$ cat src/rtl/bsg_two_fifo_rv_pkg.sv
//------------------------------------------------------------------------------
// Module   : bsg_two_fifo_rv_pkg
// Purpose  : Shared depth/pointer definitions for the two-entry ready/valid FIFO.
// Revision : 1.0
//------------------------------------------------------------------------------
`default_nettype none

package bsg_two_fifo_rv_pkg;

    localparam int unsigned depth_lp     = 2;
    localparam int unsigned ptr_width_lp = 1;

    typedef logic [ptr_width_lp-1:0] ptr_t;

endpackage

`default_nettype wire

$ cat src/rtl/bsg_two_fifo_rv_if.sv
//------------------------------------------------------------------------------
// Module   : bsg_two_fifo_rv_if
// Purpose  : Enqueue/dequeue handshake bundle; signal names follow the FIFO view.
// Revision : 1.0
//------------------------------------------------------------------------------
`default_nettype none

interface bsg_two_fifo_rv_if #(
    parameter int width_p = 8
);
    logic               v_i;
    logic [width_p-1:0] data_i;
    logic               ready_o;
    logic               v_o;
    logic [width_p-1:0] data_o;
    logic               yumi_i;

    modport slave (
        input  v_i, data_i, yumi_i,
        output ready_o, v_o, data_o
    );

    modport master (
        output v_i, data_i, yumi_i,
        input  ready_o, v_o, data_o
    );
endinterface

`default_nettype wire

$ cat src/rtl/bsg_dff_en.sv
//------------------------------------------------------------------------------
// Module   : bsg_dff_en
// Purpose  : Enable-gated register without reset; harden_p picks the macro flavour.
// Revision : 1.0
//------------------------------------------------------------------------------
`default_nettype none

module bsg_dff_en #(
    parameter int width_p  = 8,
    parameter int harden_p = 0
) (
    input  wire logic               clk_i,
    input  wire logic               en_i,
    input  wire logic [width_p-1:0] data_i,
    output logic      [width_p-1:0] data_o
);

    logic [width_p-1:0] data_q;

    generate
        if (harden_p != 0) begin : g_hard
            // Stand-in for the hardened cell; identical behaviour in RTL.
            always_ff @(posedge clk_i) begin
                if (en_i) data_q <= data_i;
            end
        end else begin : g_soft
            always_ff @(posedge clk_i) begin
                if (en_i) data_q <= data_i;
            end
        end
    endgenerate

    assign data_o = data_q;

endmodule

`default_nettype wire

$ cat src/rtl/bsg_two_fifo_rv_mem.sv
//------------------------------------------------------------------------------
// Module   : bsg_two_fifo_rv_mem
// Purpose  : Two-slot storage of enable registers with a read mux; not reset.
// Revision : 1.0
//------------------------------------------------------------------------------
`default_nettype none

module bsg_two_fifo_rv_mem
    import bsg_two_fifo_rv_pkg::*;
#(
    parameter int width_p  = 8,
    parameter int harden_p = 0
) (
    input  wire logic               clk_i,
    input  wire logic               w_v_i,
    input  wire ptr_t               w_addr_i,
    input  wire logic [width_p-1:0] w_data_i,
    input  wire ptr_t               r_addr_i,
    output logic      [width_p-1:0] r_data_o
);

    logic [width_p-1:0] slot_data [depth_lp];

    generate
        for (genvar i = 0; i < depth_lp; i++) begin : g_slot
            logic w_en;
            assign w_en = w_v_i & (w_addr_i == ptr_t'(i));

            bsg_dff_en #(
                .width_p  (width_p),
                .harden_p (harden_p)
            ) u_reg (
                .clk_i  (clk_i),
                .en_i   (w_en),
                .data_i (w_data_i),
                .data_o (slot_data[i])
            );
        end
    endgenerate

    assign r_data_o = slot_data[r_addr_i];

endmodule

`default_nettype wire

$ cat src/rtl/bsg_two_fifo_rv.sv
//------------------------------------------------------------------------------
// Module   : bsg_two_fifo_rv
// Purpose  : Two-entry ready/valid FIFO; pointers and full/empty flags live here.
//            Optional macro BSG_TWO_FIFO_RV_BYPASS_EN adds an empty-state bypass.
// Revision : 1.0
//------------------------------------------------------------------------------
`default_nettype none

module bsg_two_fifo_rv
    import bsg_two_fifo_rv_pkg::*;
#(
    parameter int width_p  = 8,
    parameter int harden_p = 0
) (
    input  wire logic               clk_i,
    input  wire logic               reset_i,
    bsg_two_fifo_rv_if.slave        io
);

    ptr_t               wptr_q, wptr_d;
    ptr_t               rptr_q, rptr_d;
    logic               full_q, full_d;
    logic               empty_q, empty_d;
    logic               w_enq;
    logic               w_wr;
    logic               w_rd;
    logic [width_p-1:0] w_mem_data;

    assign w_enq = io.v_i & ~full_q;

`ifdef BSG_TWO_FIFO_RV_BYPASS_EN
    logic w_bypass;
    // An item consumed in the same cycle it arrives at an empty FIFO never lands in storage.
    assign w_bypass   = empty_q & io.yumi_i;
    assign w_wr       = w_enq & ~w_bypass;
    assign w_rd       = io.yumi_i & ~w_bypass;
    assign io.v_o     = ~empty_q | io.v_i;
    assign io.data_o  = empty_q ? io.data_i : w_mem_data;
`else
    assign w_wr       = w_enq;
    assign w_rd       = io.yumi_i;
    assign io.v_o     = ~empty_q;
    assign io.data_o  = w_mem_data;
`endif

    assign io.ready_o = ~full_q;

    bsg_two_fifo_rv_mem #(
        .width_p  (width_p),
        .harden_p (harden_p)
    ) u_mem (
        .clk_i    (clk_i),
        .w_v_i    (w_wr),
        .w_addr_i (wptr_q),
        .w_data_i (io.data_i),
        .r_addr_i (rptr_q),
        .r_data_o (w_mem_data)
    );

    always_comb begin
        wptr_d  = wptr_q;
        rptr_d  = rptr_q;
        full_d  = full_q;
        empty_d = empty_q;
        if (w_wr) wptr_d = ~wptr_q;
        if (w_rd) rptr_d = ~rptr_q;
        // Simultaneous enq and deq keeps occupancy, so flags hold.
        if (w_wr && !w_rd) begin
            empty_d = 1'b0;
            if (~wptr_q == rptr_q) full_d = 1'b1;
        end else if (w_rd && !w_wr) begin
            full_d = 1'b0;
            if (~rptr_q == wptr_q) empty_d = 1'b1;
        end
    end

    always_ff @(posedge clk_i) begin
        if (reset_i) begin
            wptr_q  <= '0;
            rptr_q  <= '0;
            full_q  <= 1'b0;
            empty_q <= 1'b1;
        end else begin
            wptr_q  <= wptr_d;
            rptr_q  <= rptr_d;
            full_q  <= full_d;
            empty_q <= empty_d;
        end
    end

    a_yumi_needs_valid: assert property (@(posedge clk_i) disable iff (reset_i)
        io.yumi_i |-> io.v_o);

endmodule

`default_nettype wire
$ cat src/flat_wrapper.sv
// flat-port wrapper written by rule: the top's interface ports become plain ports
module bsg_two_fifo_rv_flat import bsg_two_fifo_rv_pkg::*;
#(
    parameter int width_p  = 8,
    parameter int harden_p = 0
)
  (clk_i, reset_i, io_v_i, io_data_i, io_yumi_i, io_ready_o, io_v_o, io_data_o);
  bsg_two_fifo_rv_if #(.width_p(width_p)) io_i ();
  input  wire logic clk_i;
  input  wire logic reset_i;
  input wire logic [$bits(io_i.v_i)-1:0] io_v_i;
  input wire logic [$bits(io_i.data_i)-1:0] io_data_i;
  input wire logic [$bits(io_i.yumi_i)-1:0] io_yumi_i;
  output wire logic [$bits(io_i.ready_o)-1:0] io_ready_o;
  output wire logic [$bits(io_i.v_o)-1:0] io_v_o;
  output wire logic [$bits(io_i.data_o)-1:0] io_data_o;
  assign io_i.v_i = io_v_i;
  assign io_i.data_i = io_data_i;
  assign io_i.yumi_i = io_yumi_i;
  assign io_ready_o = io_i.ready_o;
  assign io_v_o = io_i.v_o;
  assign io_data_o = io_i.data_o;
  bsg_two_fifo_rv #(.width_p(width_p), .harden_p(harden_p)) u_core (.clk_i(clk_i), .reset_i(reset_i), .io(io_i));
endmodule
$ cat config.mk
export PLATFORM = asap7
export DESIGN_NAME = bsg_two_fifo_rv_flat
export DESIGN_NICKNAME = d
export VERILOG_FILES = /design/src/rtl/bsg_two_fifo_rv_pkg.sv /design/src/rtl/bsg_two_fifo_rv_if.sv /design/src/rtl/bsg_dff_en.sv /design/src/rtl/bsg_two_fifo_rv_mem.sv /design/src/rtl/bsg_two_fifo_rv.sv /design/src/flat_wrapper.sv
export SDC_FILE = /design/constraint.sdc
export NUM_CORES = 1
export LEC_CHECK = 0
export ABC_AREA = 1
export BUFFER_PORTS_ARGS = -buffer_cell BUFx2_ASAP7_75t_R
export CAP_MARGIN = 20
export CORE_MARGIN = 3
export CORE_UTILIZATION = 55
export CORNER = BC
export CTS_CLUSTER_DIAMETER = 10
export DETAILED_ROUTE_END_ITERATION = 10
export HOLD_SLACK_MARGIN = 6.0
export PLACE_DENSITY = 0.82
export SLEW_MARGIN = 20
export SYNTH_ARGS = -nofsm -noshare
export SYNTH_HDL_FRONTEND = slang
export SYNTH_SLANG_ARGS = --single-unit
$ cat constraint.sdc
# times in ps, capacitances in fF
create_clock -name clk_i -period 356 [get_ports clk_i]
set_clock_uncertainty 20 [all_clocks]
set_input_delay 71.2 -clock clk_i [delete_from_list [all_inputs] [get_ports clk_i]]
set_output_delay 71.2 -clock clk_i [all_outputs]
set_load 1 [all_outputs]
**After elaboration in Yosys (flattened, before gate mapping)**

Cells that the tools add are included.

- $lt $le $gt $ge: 1
- Eq/ne operators: 3
- Multiplexer cells: 9
- Bitwise logic cells: 8
- Reduce and logical (&&, ||, !) cells: 8

Operators by type and width:

| operator | number |
|---|---|
| $mux W8 | 3 |
| $mux W1 | 6 |
| $not A1 Y1 | 4 |
| $reduce_and A2 Y1 | 2 |
| $reduce_bool A2 Y1 | 2 |
| $and A1 B1 Y1 | 3 |
| $eq A1 B1 Y1 | 2 |
| $ge A2 B2 Y1 const B | 1 |
| $logic_and A1 B1 Y1 | 2 |
| $logic_not A1 Y1 | 2 |
| $ne A2 B2 Y1 const B | 1 |
| $not A1 Y2 | 1 |

- Register bits: 20
- Input bits: 12
- Output and inout port bits: 10
- Logic and storage cells: 35

**Depth between registers and ports, before layout**

Gate-level depths: netlist of the first run.

- Word-level depth: 6
- Depth in mapped cells: 4
- Mapped depth without buffers: 4

**By module**

From an unflattened synthesis of the first run, not the netlist that was laid out.

- Cells, all modules: 119
- Area, all modules: 16.782 um2

Modules (own cells, without submodules):

| module | instances | cells an instance | area an instance (um2) | seq. area each (um2) |
|---|---|---|---|---|
| bsg_dff_en | 2 | 34 | 4.841 | 2.333 |
| bsg_two_fifo_rv_mem | 1 | 29 | 3.951 | 0.000 |
| bsg_two_fifo_rv | 1 | 22 | 3.149 | 1.166 |

**Worst setup path after synthesis of the first run**

Ideal clock, no wire load.

- Path kind: register to output
- From: reg u_core.rptr_q
- To: out io_data_o[1]
- Data arrival time: 91.8 ps
- Data required time: 264.8 ps
- Path slack: 173.0 ps
- Cell stages (with the launch flop): 4
- Buffers on the path: 2
- Cell sequence: DFFHQNx1 > BUFx6f > BUFx3 > AO21x1

- Cells in the longest elaborated chain, start to end: 4

RTL lines:

| what | line | source |
|---|---|---|
| start, declared | bsg_two_fifo_rv.sv:21 | `ptr_t rptr_q, rptr_d;` |
| start signal, assigned | bsg_two_fifo_rv.sv:85 | `rptr_q <= rptr_d;` |
| $not A1 Y2 (not written as such) | bsg_two_fifo_rv_mem.sv:41 | `assign r_data_o = slot_data[r_addr_i];` |
| $mux W8 (not written as such) (3 in a row) | bsg_two_fifo_rv_mem.sv:41 |  |
| end, declared | flat_wrapper.sv:16 | `output wire logic [$bits(io_i.data_o)-1:0] io_data_o;` |

Every way passes these cells. The select of a mux whose other input is x is not followed.

**Worst setup path after layout of the first run**

- From: reg u_core.rptr_q
- To: out io_data_o[3]

The elaborated chain is that of the path after synthesis.

==> results of run 1 <==
[power by group through the flow]
| stage | logic (mW) | clock network (mW) | registers [mW] |
|---|---|---|---|
| global route | 0.0754 | 0.0390 | 0.124 |
| floorplan | 0.0635 | 0 | 0.121 |
| detailed placement | 0.0717 | 0 | 0.126 |
| CTS | 0.0718 | 0.0369 | 0.123 |
| global placement | 0.0706 | 0 | 0.126 |
| finish | 0.0702 | 0.0366 | 0.122 |
[how the worst max path moves through the flow]
stage | start | end | slack (ps) | depth (start not counted)
floorplan | u_core.rptr_q$_SDFFE_PP0P_ | io_data_o[1] | 173 | 3
global placement | u_core.rptr_q$_SDFFE_PP0P_ | io_data_o[2] | 122 | 3
detailed placement | u_core.rptr_q$_SDFFE_PP0P_ | io_data_o[3] | 118 | 3
CTS | u_core.rptr_q$_SDFFE_PP0P_ | io_data_o[3] | 78 | 3
global route | u_core.rptr_q$_SDFFE_PP0P_ | io_data_o[7] | 73 | 3
finish | u_core.rptr_q$_SDFFE_PP0P_ | io_data_o[3] | 80 | 3
[layer usage]
metal	GRT usage [%]	vias up
M7	0	-
M6	0	0
M5	1.449	0
M4	1.628	16
M3	4.928	32
M2	4.917	475
M1	-	406
[cells in the mapped netlist, drive strengths merged]
cell type | number | area share [%]
AOI21 | 5 | 3.9
OAI21 | 33 | 26
DFFHQN | 20 | 39
AO21 | 9 | 5.2
NOR2 | 10 | 5.8
AND2 | 1 | 1.2
INV | 28 | 8.5
BUF | 4 | 5.0
XOR2 | 1 | 1.2
NAND2 | 5 | 4.1
OR2 | 1 | 0.78
[cells by family (layout without fill, tap and decap cells)]
| family | after synthesis | count (layout) | synth area share [%] |
|---|---|---|---|
| buffers and inverters | 32 | 52 | 13.57 |
| AND/OR/NAND/NOR | 17 | 17 | 11.82 |
| AO/OA/AOI/OAI | 47 | 47 | 34.69 |
| XOR/XNOR | 1 | 1 | 1.163 |
| flip-flops | 20 | 20 | 38.76 |
[worst reg2reg max path, stage delays in order, from the launching register on]
cell and delay, ps:
DFFHQNx1 88, INVx5 32, NAND2x2 21, OAI21x1 14
[registers in the layout (all words and copies together) (netlist names)]
| register | count |
|---|---|
| u_core.wptr_q | 1 |
| u_core.u_mem.g_slot.u_reg.data_o | 16 |
| u_core.empty_q | 1 |
| u_core.full_q | 1 |
| u_core.rptr_q | 1 |
[layout make-up]
cell class / instances / area [sq um]
Clock buffer: 3 / 0.2187
Tap cell: 36 / 1.050
Timing Repair Buffer: 21 / 1.531
Fill cell: 145 / 8.106
Inverter: 28 / 1.283
Multi-Input combinational cell: 65 / 7.173
Sequential cell: 20 / 5.832
==> results.sh, run 1 <==
export IMPL_clk_pin_slew_ps=24
export IMPL_powerDensity_nw_per_um2=13420
export IMPL_ctsResizeCount=0
export IMPL_port_buffer_count=21
export IMPL_clkSinkCount=20
export IMPL_grt_max_degree=20
export IMPL_relSlewSlack_pct=60.21
export IMPL_holdPathStages=3
export IMPL_htree_levels=1
export IMPL_internal_power_mw=0.1510
export IMPL_timing_fmax_mhz=3624
export IMPL_finalSetupTns_ps=0
export IMPL_syn_area_sq_um=15.05
export IMPL_setup_viol=0
export IMPL_yosysWarnings=1
export IMPL_hpwl_um=207.4
export IMPL_dp_slack_ps=118.4
export IMPL_critPathSlowestCell="DFFHQNx1"
export IMPL_tritoncts="done"
export IMPL_p_leak_nw=8.562
export IMPL_final_cell_mix="OAI21x1 (33), INVx1 (27), BUFx2 (24), DFFHQNx1 (20), NOR2x1 (10)"
export IMPL_grt_pass1_vias=967
export IMPL_fin_area_sq_um=17.09
export IMPL_routed_wirelength_um=254
export IMPL_r2r_start="u_core.wptr_q$_SDFFE_PP0P_"
export IMPL_place_congestion=0.4613
export IMPL_p_sw_share_pct=34.11
export IMPL_clock_power_share_pct=16.0
export IMPL_initial_core_util_pct=59.72
export IMPL_layout_commonest_cell="OAI21x1"
export IMPL_cts_hold_fix_buffers=0
export IMPL_setup_ws_ps=80.03
export IMPL_nets=151
export IMPL_maxSlewViolCount=0
export IMPL_synth_seq_cells=20
export IMPL_end_kind="primary output"
export IMPL_first_pass_iters=2
export IMPL_vias=929
export IMPL_die_y_um=11.23
export IMPL_p_seq_share_pct=53.4
export IMPL_whs_ps=21.90
export IMPL_crit_family="flip-flops"
export IMPL_yosysSeqAreaShare_pct=38.76
export IMPL_max_stage_delay_ps=92
export IMPL_n_antenna_cell=0
export IMPL_wire_per_inst_um=1.468
export IMPL_clock_latency_ps=33
export IMPL_finalCriticalPeriod_ps=276.0
export IMPL_rows=18
export IMPL_cts_root_buf="BUFx2"
export IMPL_tightest_slew_ps=127.3
export IMPL_rrSetupSlack_ps=173
export IMPL_whs_endpoint="u_core.u_mem.g_slot[0].u_reg.data_o[1]$_DFFE_PP_"
export IMPL_ys_types=15
export IMPL_cts_buffer_depth=2
export IMPL_period_share_pct=77.52
export IMPL_post_route_drc_count=0
export IMPL_cp_max_fo=19
export IMPL_syn_avg_cell_area_sq_um=0.1286
export IMPL_status="finished, final reports clean"
export IMPL_dr_wl_m3_um=118
export IMPL_die_w_um=11.23
export IMPL_top_layer="M5"
export IMPL_core_area_sq_um=25.19
export IMPL_syn_inst=117
export IMPL_cp_data_required_time_ps=265
export IMPL_viasPerCell=5.370
export IMPL_area_growth_syn_to_layout_pct=13.56
export IMPL_die_area_sq_um=126.1
export IMPL_finalNonFillerCells=173
export IMPL_place_area_sq_um=16.87
export IMPL_worst_path_buf_inv=1
export IMPL_cts_made_buffers=3
export IMPL_dr_first_iter_drc_count=11
export IMPL_hp_class="flop to flop"
export IMPL_io_pins=22
export IMPL_rsz0062_at_grt="false"
export IMPL_cp_cell_sequence="NOR2x1 -> AO21x1 -> BUFx2"
export IMPL_utilization_pct=67.82
export IMPL_reg2reg_to="u_core.u_mem.g_slot[1].u_reg.data_o[2]$_DFFE_PP_"
export IMPL_worstHoldStart="u_core.u_mem.g_slot[0].u_reg.data_o[1]$_DFFE_PP_"
export IMPL_syn_nets=129
export IMPL_antenna_left=0
export IMPL_total_power_mw=0.2292
export IMPL_final_layout_size_suffix_gt1_share_pct=21.90
export IMPL_wl_m4_um=22
export IMPL_hold_violations=0
export IMPL_irDropWorstVdd_uv=5067
export IMPL_grt_ovfl_total=0
export IMPL_pwr_share_comb_pct=30.6
export IMPL_start_kind="flop"
export IMPL_postCtsSetupRepairBufs=0
export IMPL_drv_cap=0
export IMPL_grtUsageTotal_pct=2.629
export IMPL_wl_m2_um=91
export IMPL_r2r_cells=3
export IMPL_power_switching_mw=0.07820
export IMPL_critPathKind="flop to primary output"
export IMPL_grt_pass1_wl_um=420
export IMPL_arrival_ps=185
export IMPL_dp_cells=170
No activity file was read; power rests on OpenSTA's default activity.
==> inputs of run 2 (changes only) <==
--- a/config.mk
+++ b/config.mk
@@ -5,16 +5,16 @@
 export SDC_FILE = /design/constraint.sdc
 export NUM_CORES = 1
 export LEC_CHECK = 0
-export ABC_AREA = 1
+export ABC_AREA = 0
 export BUFFER_PORTS_ARGS = -buffer_cell BUFx2_ASAP7_75t_R
 export CAP_MARGIN = 20
 export CORE_MARGIN = 3
-export CORE_UTILIZATION = 55
+export CORE_UTILIZATION = 53
 export CORNER = BC
 export CTS_CLUSTER_DIAMETER = 10
 export DETAILED_ROUTE_END_ITERATION = 10
 export HOLD_SLACK_MARGIN = 6.0
-export PLACE_DENSITY = 0.82
+export PLACE_DENSITY = 0.81
 export SLEW_MARGIN = 20
 export SYNTH_ARGS = -nofsm -noshare
 export SYNTH_HDL_FRONTEND = slang
==> constraint.sdc (replaced) <==
# times in ps, capacitances in fF
create_clock -name clk_i -period 260 [get_ports clk_i]
set_clock_uncertainty 20 [all_clocks]
set_input_delay 52 -clock clk_i [delete_from_list [all_inputs] [get_ports clk_i]]
set_output_delay 52 -clock clk_i [all_outputs]
set_load 1 [all_outputs]
==> run 2 against run 1 <==
  * Power up 51%
  * Clock power up 54%
  * Combinational power increased by 60%
  * Global-route usage fell by 0.13 points
  * Sequential share of layout area up 3.8 points
  * Sequential power rose by 47%
  * Hold slack got worse by 13 ps
  * Flip-flop and latch count did not move
  * Largest cell class unchanged
  * Register-to-register slack worse by 110 ps
  * Critical path depth unchanged
  * Via count decreased by 12%
==> results.sh, run 2 <==
export IMPL_ys_top_cells_by_area="DFFHQNx1 (46%), OA21x2 (14%), NOR2x1 (7.5%)"
export IMPL_syn_area_sq_um=12.77
export IMPL_synth_seq_cells=20
export IMPL_final_cell_mix="BUFx2 (27), DFFHQNx1 (20), OA21x2 (17), NOR2x1 (11), NAND2x1 (10)"
export IMPL_largest_reg_flops=16
export IMPL_rsz0062_at_grt="false"
export IMPL_layout_commonest_cell="BUFx2"
export IMPL_post_route_drc_count=0
export IMPL_p_leak_nw=8.646
export IMPL_hold_violations=0
export IMPL_dp_slack_ps=56.81
export IMPL_area_growth_syn_to_layout_pct=20.32
export IMPL_finalCriticalPeriod_ps=243.0
export IMPL_clock_latency_ps=35
export IMPL_synth_ff_type="DFFHQNx1"
export IMPL_setup_viol=0
export IMPL_yosysSeqAreaShare_pct=45.66
export IMPL_yosysWarnings=1
export IMPL_cts_buffer_depth=2
export IMPL_clkSinkCount=20
export IMPL_period_share_pct=93.46
export IMPL_syn_nets=108
export IMPL_cp_data_required_time_ps=188
export IMPL_place_congestion=0.4881
export IMPL_initial_core_util_pct=57.26
export IMPL_syn_avg_cell_area_sq_um=0.1330
export IMPL_routed_wirelength_um=237
export IMPL_status="finished, final reports clean"
export IMPL_htree_levels=1
export IMPL_die_y_um=10.91
export IMPL_rows=17
export IMPL_postSynth_asyncResetShare_pct=0
export IMPL_core_area_sq_um=22.31
export IMPL_nets=133
export IMPL_synth_most_common_cell="DFFHQNx1"
export IMPL_clk_pin_slew_ps=27
export IMPL_dr_first_iter_drc_count=11
export IMPL_ys_types=16
export IMPL_synth_commonest_cells="DFFHQNx1 (20), OA21x2 (17), NOR2x1 (11)"
export IMPL_timing_fmax_mhz=4115
export IMPL_vias=816
export IMPL_arrival_ps=171
export IMPL_num_fill_cells=123
export IMPL_n_antenna_cell=0
export IMPL_die_area_sq_um=119.0
export IMPL_io_pins=22
export IMPL_hp_class="input port to flop"
export IMPL_cts_made_buffers=3
export IMPL_start_kind="flop"
export IMPL_syn_inst=96
export IMPL_cp_max_fo=17
export IMPL_grt_ovfl_total=0
export IMPL_end_kind="primary output"
export IMPL_first_pass_iters=2
export IMPL_viasPerCell=5.299
export IMPL_wire_per_inst_um=1.539
export IMPL_irDropWorstVdd_uv=8494
export IMPL_postCtsSetupRepairBufs=0
export IMPL_maxSlewViolCount=0
export IMPL_setup_ws_ps=17.01
export IMPL_drv_cap=0
export IMPL_final_layout_size_suffix_gt1_share_pct=44.17
export IMPL_finalSetupTns_ps=0
export IMPL_critPathKind="flop to primary output"
export IMPL_grt_max_degree=18
export IMPL_relSlewSlack_pct=67.75
export IMPL_tritoncts="done"
export IMPL_yosys_area_top_type_share_pct=45.66
export IMPL_grt_pass1_vias=819
export IMPL_die_w_um=10.91
export IMPL_grtUsageTotal_pct=2.503
export IMPL_port_buffer_count=21
export IMPL_synth_top_area_cell="DFFHQNx1"
export IMPL_tightest_slew_ps=103.2
export IMPL_antenna_left=0
export IMPL_grt_pass1_wl_um=389
export IMPL_cts_root_buf="BUFx2"
export IMPL_powerDensity_nw_per_um2=22580
export IMPL_hpwl_um=186
==> run 2: changes by cell type after synthesis, sizes merged, moves of 2 or more <==
| cell | before | now |
|---|---|---|
| INV | 28 | 9 |
| OR3 | 0 | 9 |
| OA21 | 0 | 17 |
| OAI21 | 33 | 0 |
| AOI21 | 5 | 0 |
| AND3 | 0 | 2 |
| BUF | 4 | 6 |
| NAND2 | 5 | 10 |
==> run 2: cell families (layout without fill, tap and decap cells) <==
| group | Yosys count | in the layout | synth area share [%] |
|---|---|---|---|
| flops | 20 | 20 | 45.66 |
| simple gates | 32 | 32 | 22.03 |
| buf+inv | 15 | 39 | 7.877 |
| xor+xnor | 3 | 3 | 3.767 |
| compound gates | 26 | 26 | 20.66 |
==> run 2: final cells by class <==
cell class,count,area [sq um],share of cell area [%]
Clock buffer,3,0.2187,1.423
Sequential cell,20,5.832,37.95
Timing Repair Buffer,26,1.925,12.52
Multi-Input combinational cell,61,5.934,38.61
Tap cell,34,0.9914,6.452
Clock inverter,1,0.07290,0.4744
Inverter,9,0.3937,2.562
==> run 2: path summary, 6_finish.rpt <==
| kind | endpoint | slack [ps] | depth (start not counted) | startpoint |
|---|---|---|---|---|
| max | io_data_o[1] | 17 | 3 | u_core.rptr_q$_SDFFE_PP0P_ |
| min | u_core.u_mem.g_slot[0].u_reg.data_o[4]$_DFFE_PP_ | 9 | 2 | io_data_i[4] |
| max reg2reg | u_core.full_q$_SDFFE_PP0P_ | 64 | 5 | u_core.rptr_q$_SDFFE_PP0P_ |
| min reg2reg | u_core.u_mem.g_slot[1].u_reg.data_o[4]$_DFFE_PP_ | 27 | 2 | u_core.u_mem.g_slot[1].u_reg.data_o[4]$_DFFE_PP_ |
==> run 2: layer usage <==
layer  global-route usage, %  vias up  wire, um
M7                         0        -         0
M6                         0        0         0
M5                     1.167        0        16
M4                     2.182       13        35
M3                     3.933       41        97
M2                     5.154      404        88
M1                         -      358         -
==> run 2: metrics by stage <==
stage / total power [mW] / util (%) / instances / area, sq um / hold WS [ps]
6_report: 0.3469 / 68.89 / 154 / 15.37 / 8.760
5_1_grt: 0.3592 / 68.89 / 154 / 15.37 / 7.386
4_1_cts: 0.3496 / 68.56 / 153 / 15.29 / 6.389
3_5_place_dp: 0.2959 / 66.60 / 147 / 14.86 / 25.83
3_3_place_gp: 0.2946 / 66.60 / 147 / 14.86 / 25.84
2_1_floorplan: 0.2724 / - / 96 / 12.77 / 24.96
==> run 2: report_power, final <==
part	internal, mW	leakage [nW]	switching, mW	total [mW]
Clock	0.0179	0.179	0.0385	0.0564
Combinational	0.0662	5.45	0.0457	0.112
Sequential	0.161	3.02	0.0175	0.179
Total	0.245	8.65	0.102	0.347
==> run 2: what timing repair did <==
item	in CTS	in global routing
hold buffers	2	1
resized for setup	0	0
hold endpoints to repair	1	2
==> run 2: worst max-delay path: stages (launching register included) <==
cell and delay [ps]:
DFFHQNx1 80, NAND2x1 24, OA21x2 18, BUFx2 14
==> inputs of run 3 (changes only) <==
--- a/config.mk
+++ b/config.mk
@@ -15,6 +15,7 @@
 export DETAILED_ROUTE_END_ITERATION = 10
 export HOLD_SLACK_MARGIN = 6.0
 export PLACE_DENSITY = 0.81
+export RECOVER_POWER = 25
 export SLEW_MARGIN = 20
 export SYNTH_ARGS = -nofsm -noshare
 export SYNTH_HDL_FRONTEND = slang
==> run 3 against run 2 <==
  * Non-clock buffer count is the same
  * Die area unchanged
  * Cell count unchanged
  * Register-to-register slack worse by 2 ps
  * Design area barely moved
  * Hold slack did not move
  * Core utilization decreased by 0.065 points
==> results.sh, run 3 (synthesis gave the netlist of run 2 again) <==
export IMPL_status="finished, final reports clean"
export IMPL_dr_first_iter_drc_count=11
export IMPL_cts_buffer_depth=2
export IMPL_final_layout_size_suffix_gt1_share_pct=44.17
export IMPL_clock_latency_ps=35
export IMPL_irDropWorstVdd_uv=8493
export IMPL_vias=816
export IMPL_rrSetupSlack_ps=62
export IMPL_worstHoldStart="io_data_i[4]"
export IMPL_final_cell_mix="BUFx2 (28), DFFHQNx1 (20), OA21x2 (17), NOR2x1 (11), NAND2x1 (10)"
export IMPL_p_leak_nw=8.614
export IMPL_cp_data_required_time_ps=188
export IMPL_cts_made_buffers=3
export IMPL_dr_wl_m3_um=97
export IMPL_antenna_left=0
export IMPL_place_congestion=0.4881
export IMPL_area_growth_syn_to_layout_pct=20.21
export IMPL_critPathKind="flop to primary output"
export IMPL_setup_viol=0
export IMPL_cts_root_buf="BUFx2"
export IMPL_initial_core_util_pct=57.26
export IMPL_die_area_sq_um=119.0
export IMPL_layout_commonest_cell="BUFx2"
export IMPL_ctsResizeCount=0
export IMPL_n_antenna_cell=0
export IMPL_hold_violations=0
export IMPL_io_pins=22
export IMPL_grt_max_degree=18
export IMPL_grt_pass1_wl_um=389
export IMPL_holdPathStages=2
export IMPL_reg2reg_to="u_core.full_q$_SDFFE_PP0P_"
export IMPL_end_kind="primary output"
export IMPL_period_share_pct=93.32
export IMPL_timing_fmax_mhz=4122
export IMPL_wire_per_inst_um=1.539
export IMPL_viasPerCell=5.299
export IMPL_top_layer="M5"
export IMPL_wl_m4_um=35
export IMPL_whs_endpoint="u_core.u_mem.g_slot[0].u_reg.data_o[4]$_DFFE_PP_"
export IMPL_layout_area_seq_sq_um=5.832
export IMPL_core_area_sq_um=22.31
export IMPL_critPathSlowestCell="DFFHQNx1"
export IMPL_multi_input_area_sq_um=5.934
export IMPL_wl_m2_um=88
export IMPL_finalCriticalPeriod_ps=242.6
export IMPL_r2r_start="u_core.rptr_q$_SDFFE_PP0P_"
export IMPL_tightest_slew_ps=102.5
export IMPL_first_pass_iters=2
export IMPL_grt_ovfl_total=0
export IMPL_post_route_drc_count=0
export IMPL_relSlewSlack_pct=67.97
export IMPL_r2r_cells=5
export IMPL_cp_cell_sequence="NAND2x1 -> OA21x2 -> BUFx2"
export IMPL_tritoncts="done"
export IMPL_finalSetupTns_ps=0
export IMPL_die_w_um=10.91
export IMPL_start_kind="flop"
export IMPL_cp_max_fo=17
export IMPL_hpwl_um=186
export IMPL_routed_wirelength_um=237
export IMPL_num_fill_cells=124
export IMPL_max_stage_delay_ps=79
export IMPL_rsz0062_at_grt="false"
export IMPL_nets=133
export IMPL_powerDensity_nw_per_um2=22580
export IMPL_hp_class="input port to flop"
export IMPL_clk_pin_slew_ps=27
export IMPL_whs_ps=8.760
export IMPL_clkSinkCount=20
export IMPL_rows=17
export IMPL_grtUsageTotal_pct=2.503
export IMPL_grt_pass1_vias=819
export IMPL_maxSlewViolCount=0
export IMPL_largest_reg_flops=16
export IMPL_htree_levels=1
export IMPL_die_y_um=10.91
export IMPL_drv_cap=0
export IMPL_arrival_ps=171
export IMPL_port_buffer_count=21
## run 3: cell count changes in the layout (fill, tap and decap cells not counted)
cell / delta
BUFx2: +1
BUFx3: -1
## run 3: worst max path at each step
| stage | from | endpoint | slack, ps | cells past startpoint |
|---|---|---|---|---|
| finish | u_core.rptr_q$_SDFFE_PP0P_ | io_data_o[1] | 17 | 3 |
| detailed placement | u_core.rptr_q$_SDFFE_PP0P_ | io_data_o[1] | 57 | 3 |
| global route | u_core.rptr_q$_SDFFE_PP0P_ | io_data_o[7] | 9 | 3 |
| floorplan | u_core.rptr_q$_SDFFE_PP0P_ | io_data_o[5] | 82 | 4 |
| global placement | u_core.rptr_q$_SDFFE_PP0P_ | io_data_o[3] | 58 | 3 |
| CTS | u_core.rptr_q$_SDFFE_PP0P_ | io_data_o[1] | 16 | 3 |
## run 3: layout make-up
class | count | share of cell area [%]
repair buffers | 26 | 12.44
well taps | 34 | 6.458
multi-input cells | 61 | 38.65
flip-flops and latches | 20 | 37.99
clock inverters | 1 | 0.4748
clock buffers | 3 | 1.425
inverters | 9 | 2.564
## run 3: power breakdown
group	total [mW]	switching [mW]	internal, mW	leakage, nW
sequential	0.179	0.0174	0.161	3.02
clock	0.0564	0.0385	0.0179	0.179
combinational	0.112	0.0457	0.0660	5.41
## run 3: metrics by stage
| stage | cells | area (sq um) | power, mW | utilization [%] | worst slack, ps |
|---|---|---|---|---|---|
| final | 154 | 15.35 | 0.3467 | 68.82 | 17.37 |
| after CTS | 153 | 15.29 | 0.3496 | 68.56 | 15.73 |
| after global placement | 147 | 14.86 | 0.2946 | 66.60 | 58.41 |
| after global routing | 154 | 15.35 | 0.3589 | 68.82 | 8.651 |
| after detailed placement | 147 | 14.86 | 0.2959 | 66.60 | 56.81 |
| after floorplan | 96 | 12.77 | 0.2724 | - | 81.80 |
## run 3: what timing repair did
item,4_1_cts,5_1_grt
hold buffers,2,1
setup buffers,0,0
hold endpoints to repair,1,2
## run 3: routing by layer
metal	vias to the layer above	track usage [%]
M7	-	0
M6	0	0
M5	0	1.167
M4	13	2.182
M3	41	3.933
M2	404	5.154
M1	358	-
## run 3: worst max-delay path: cells and delay by family, from the launching register on
family | cells | cell delay, ps
DFF | 1 | 79
and+or+nand+nor | 1 | 24
AOI/OAI and AO/OA | 1 | 18
buffers and inverters | 1 | 14
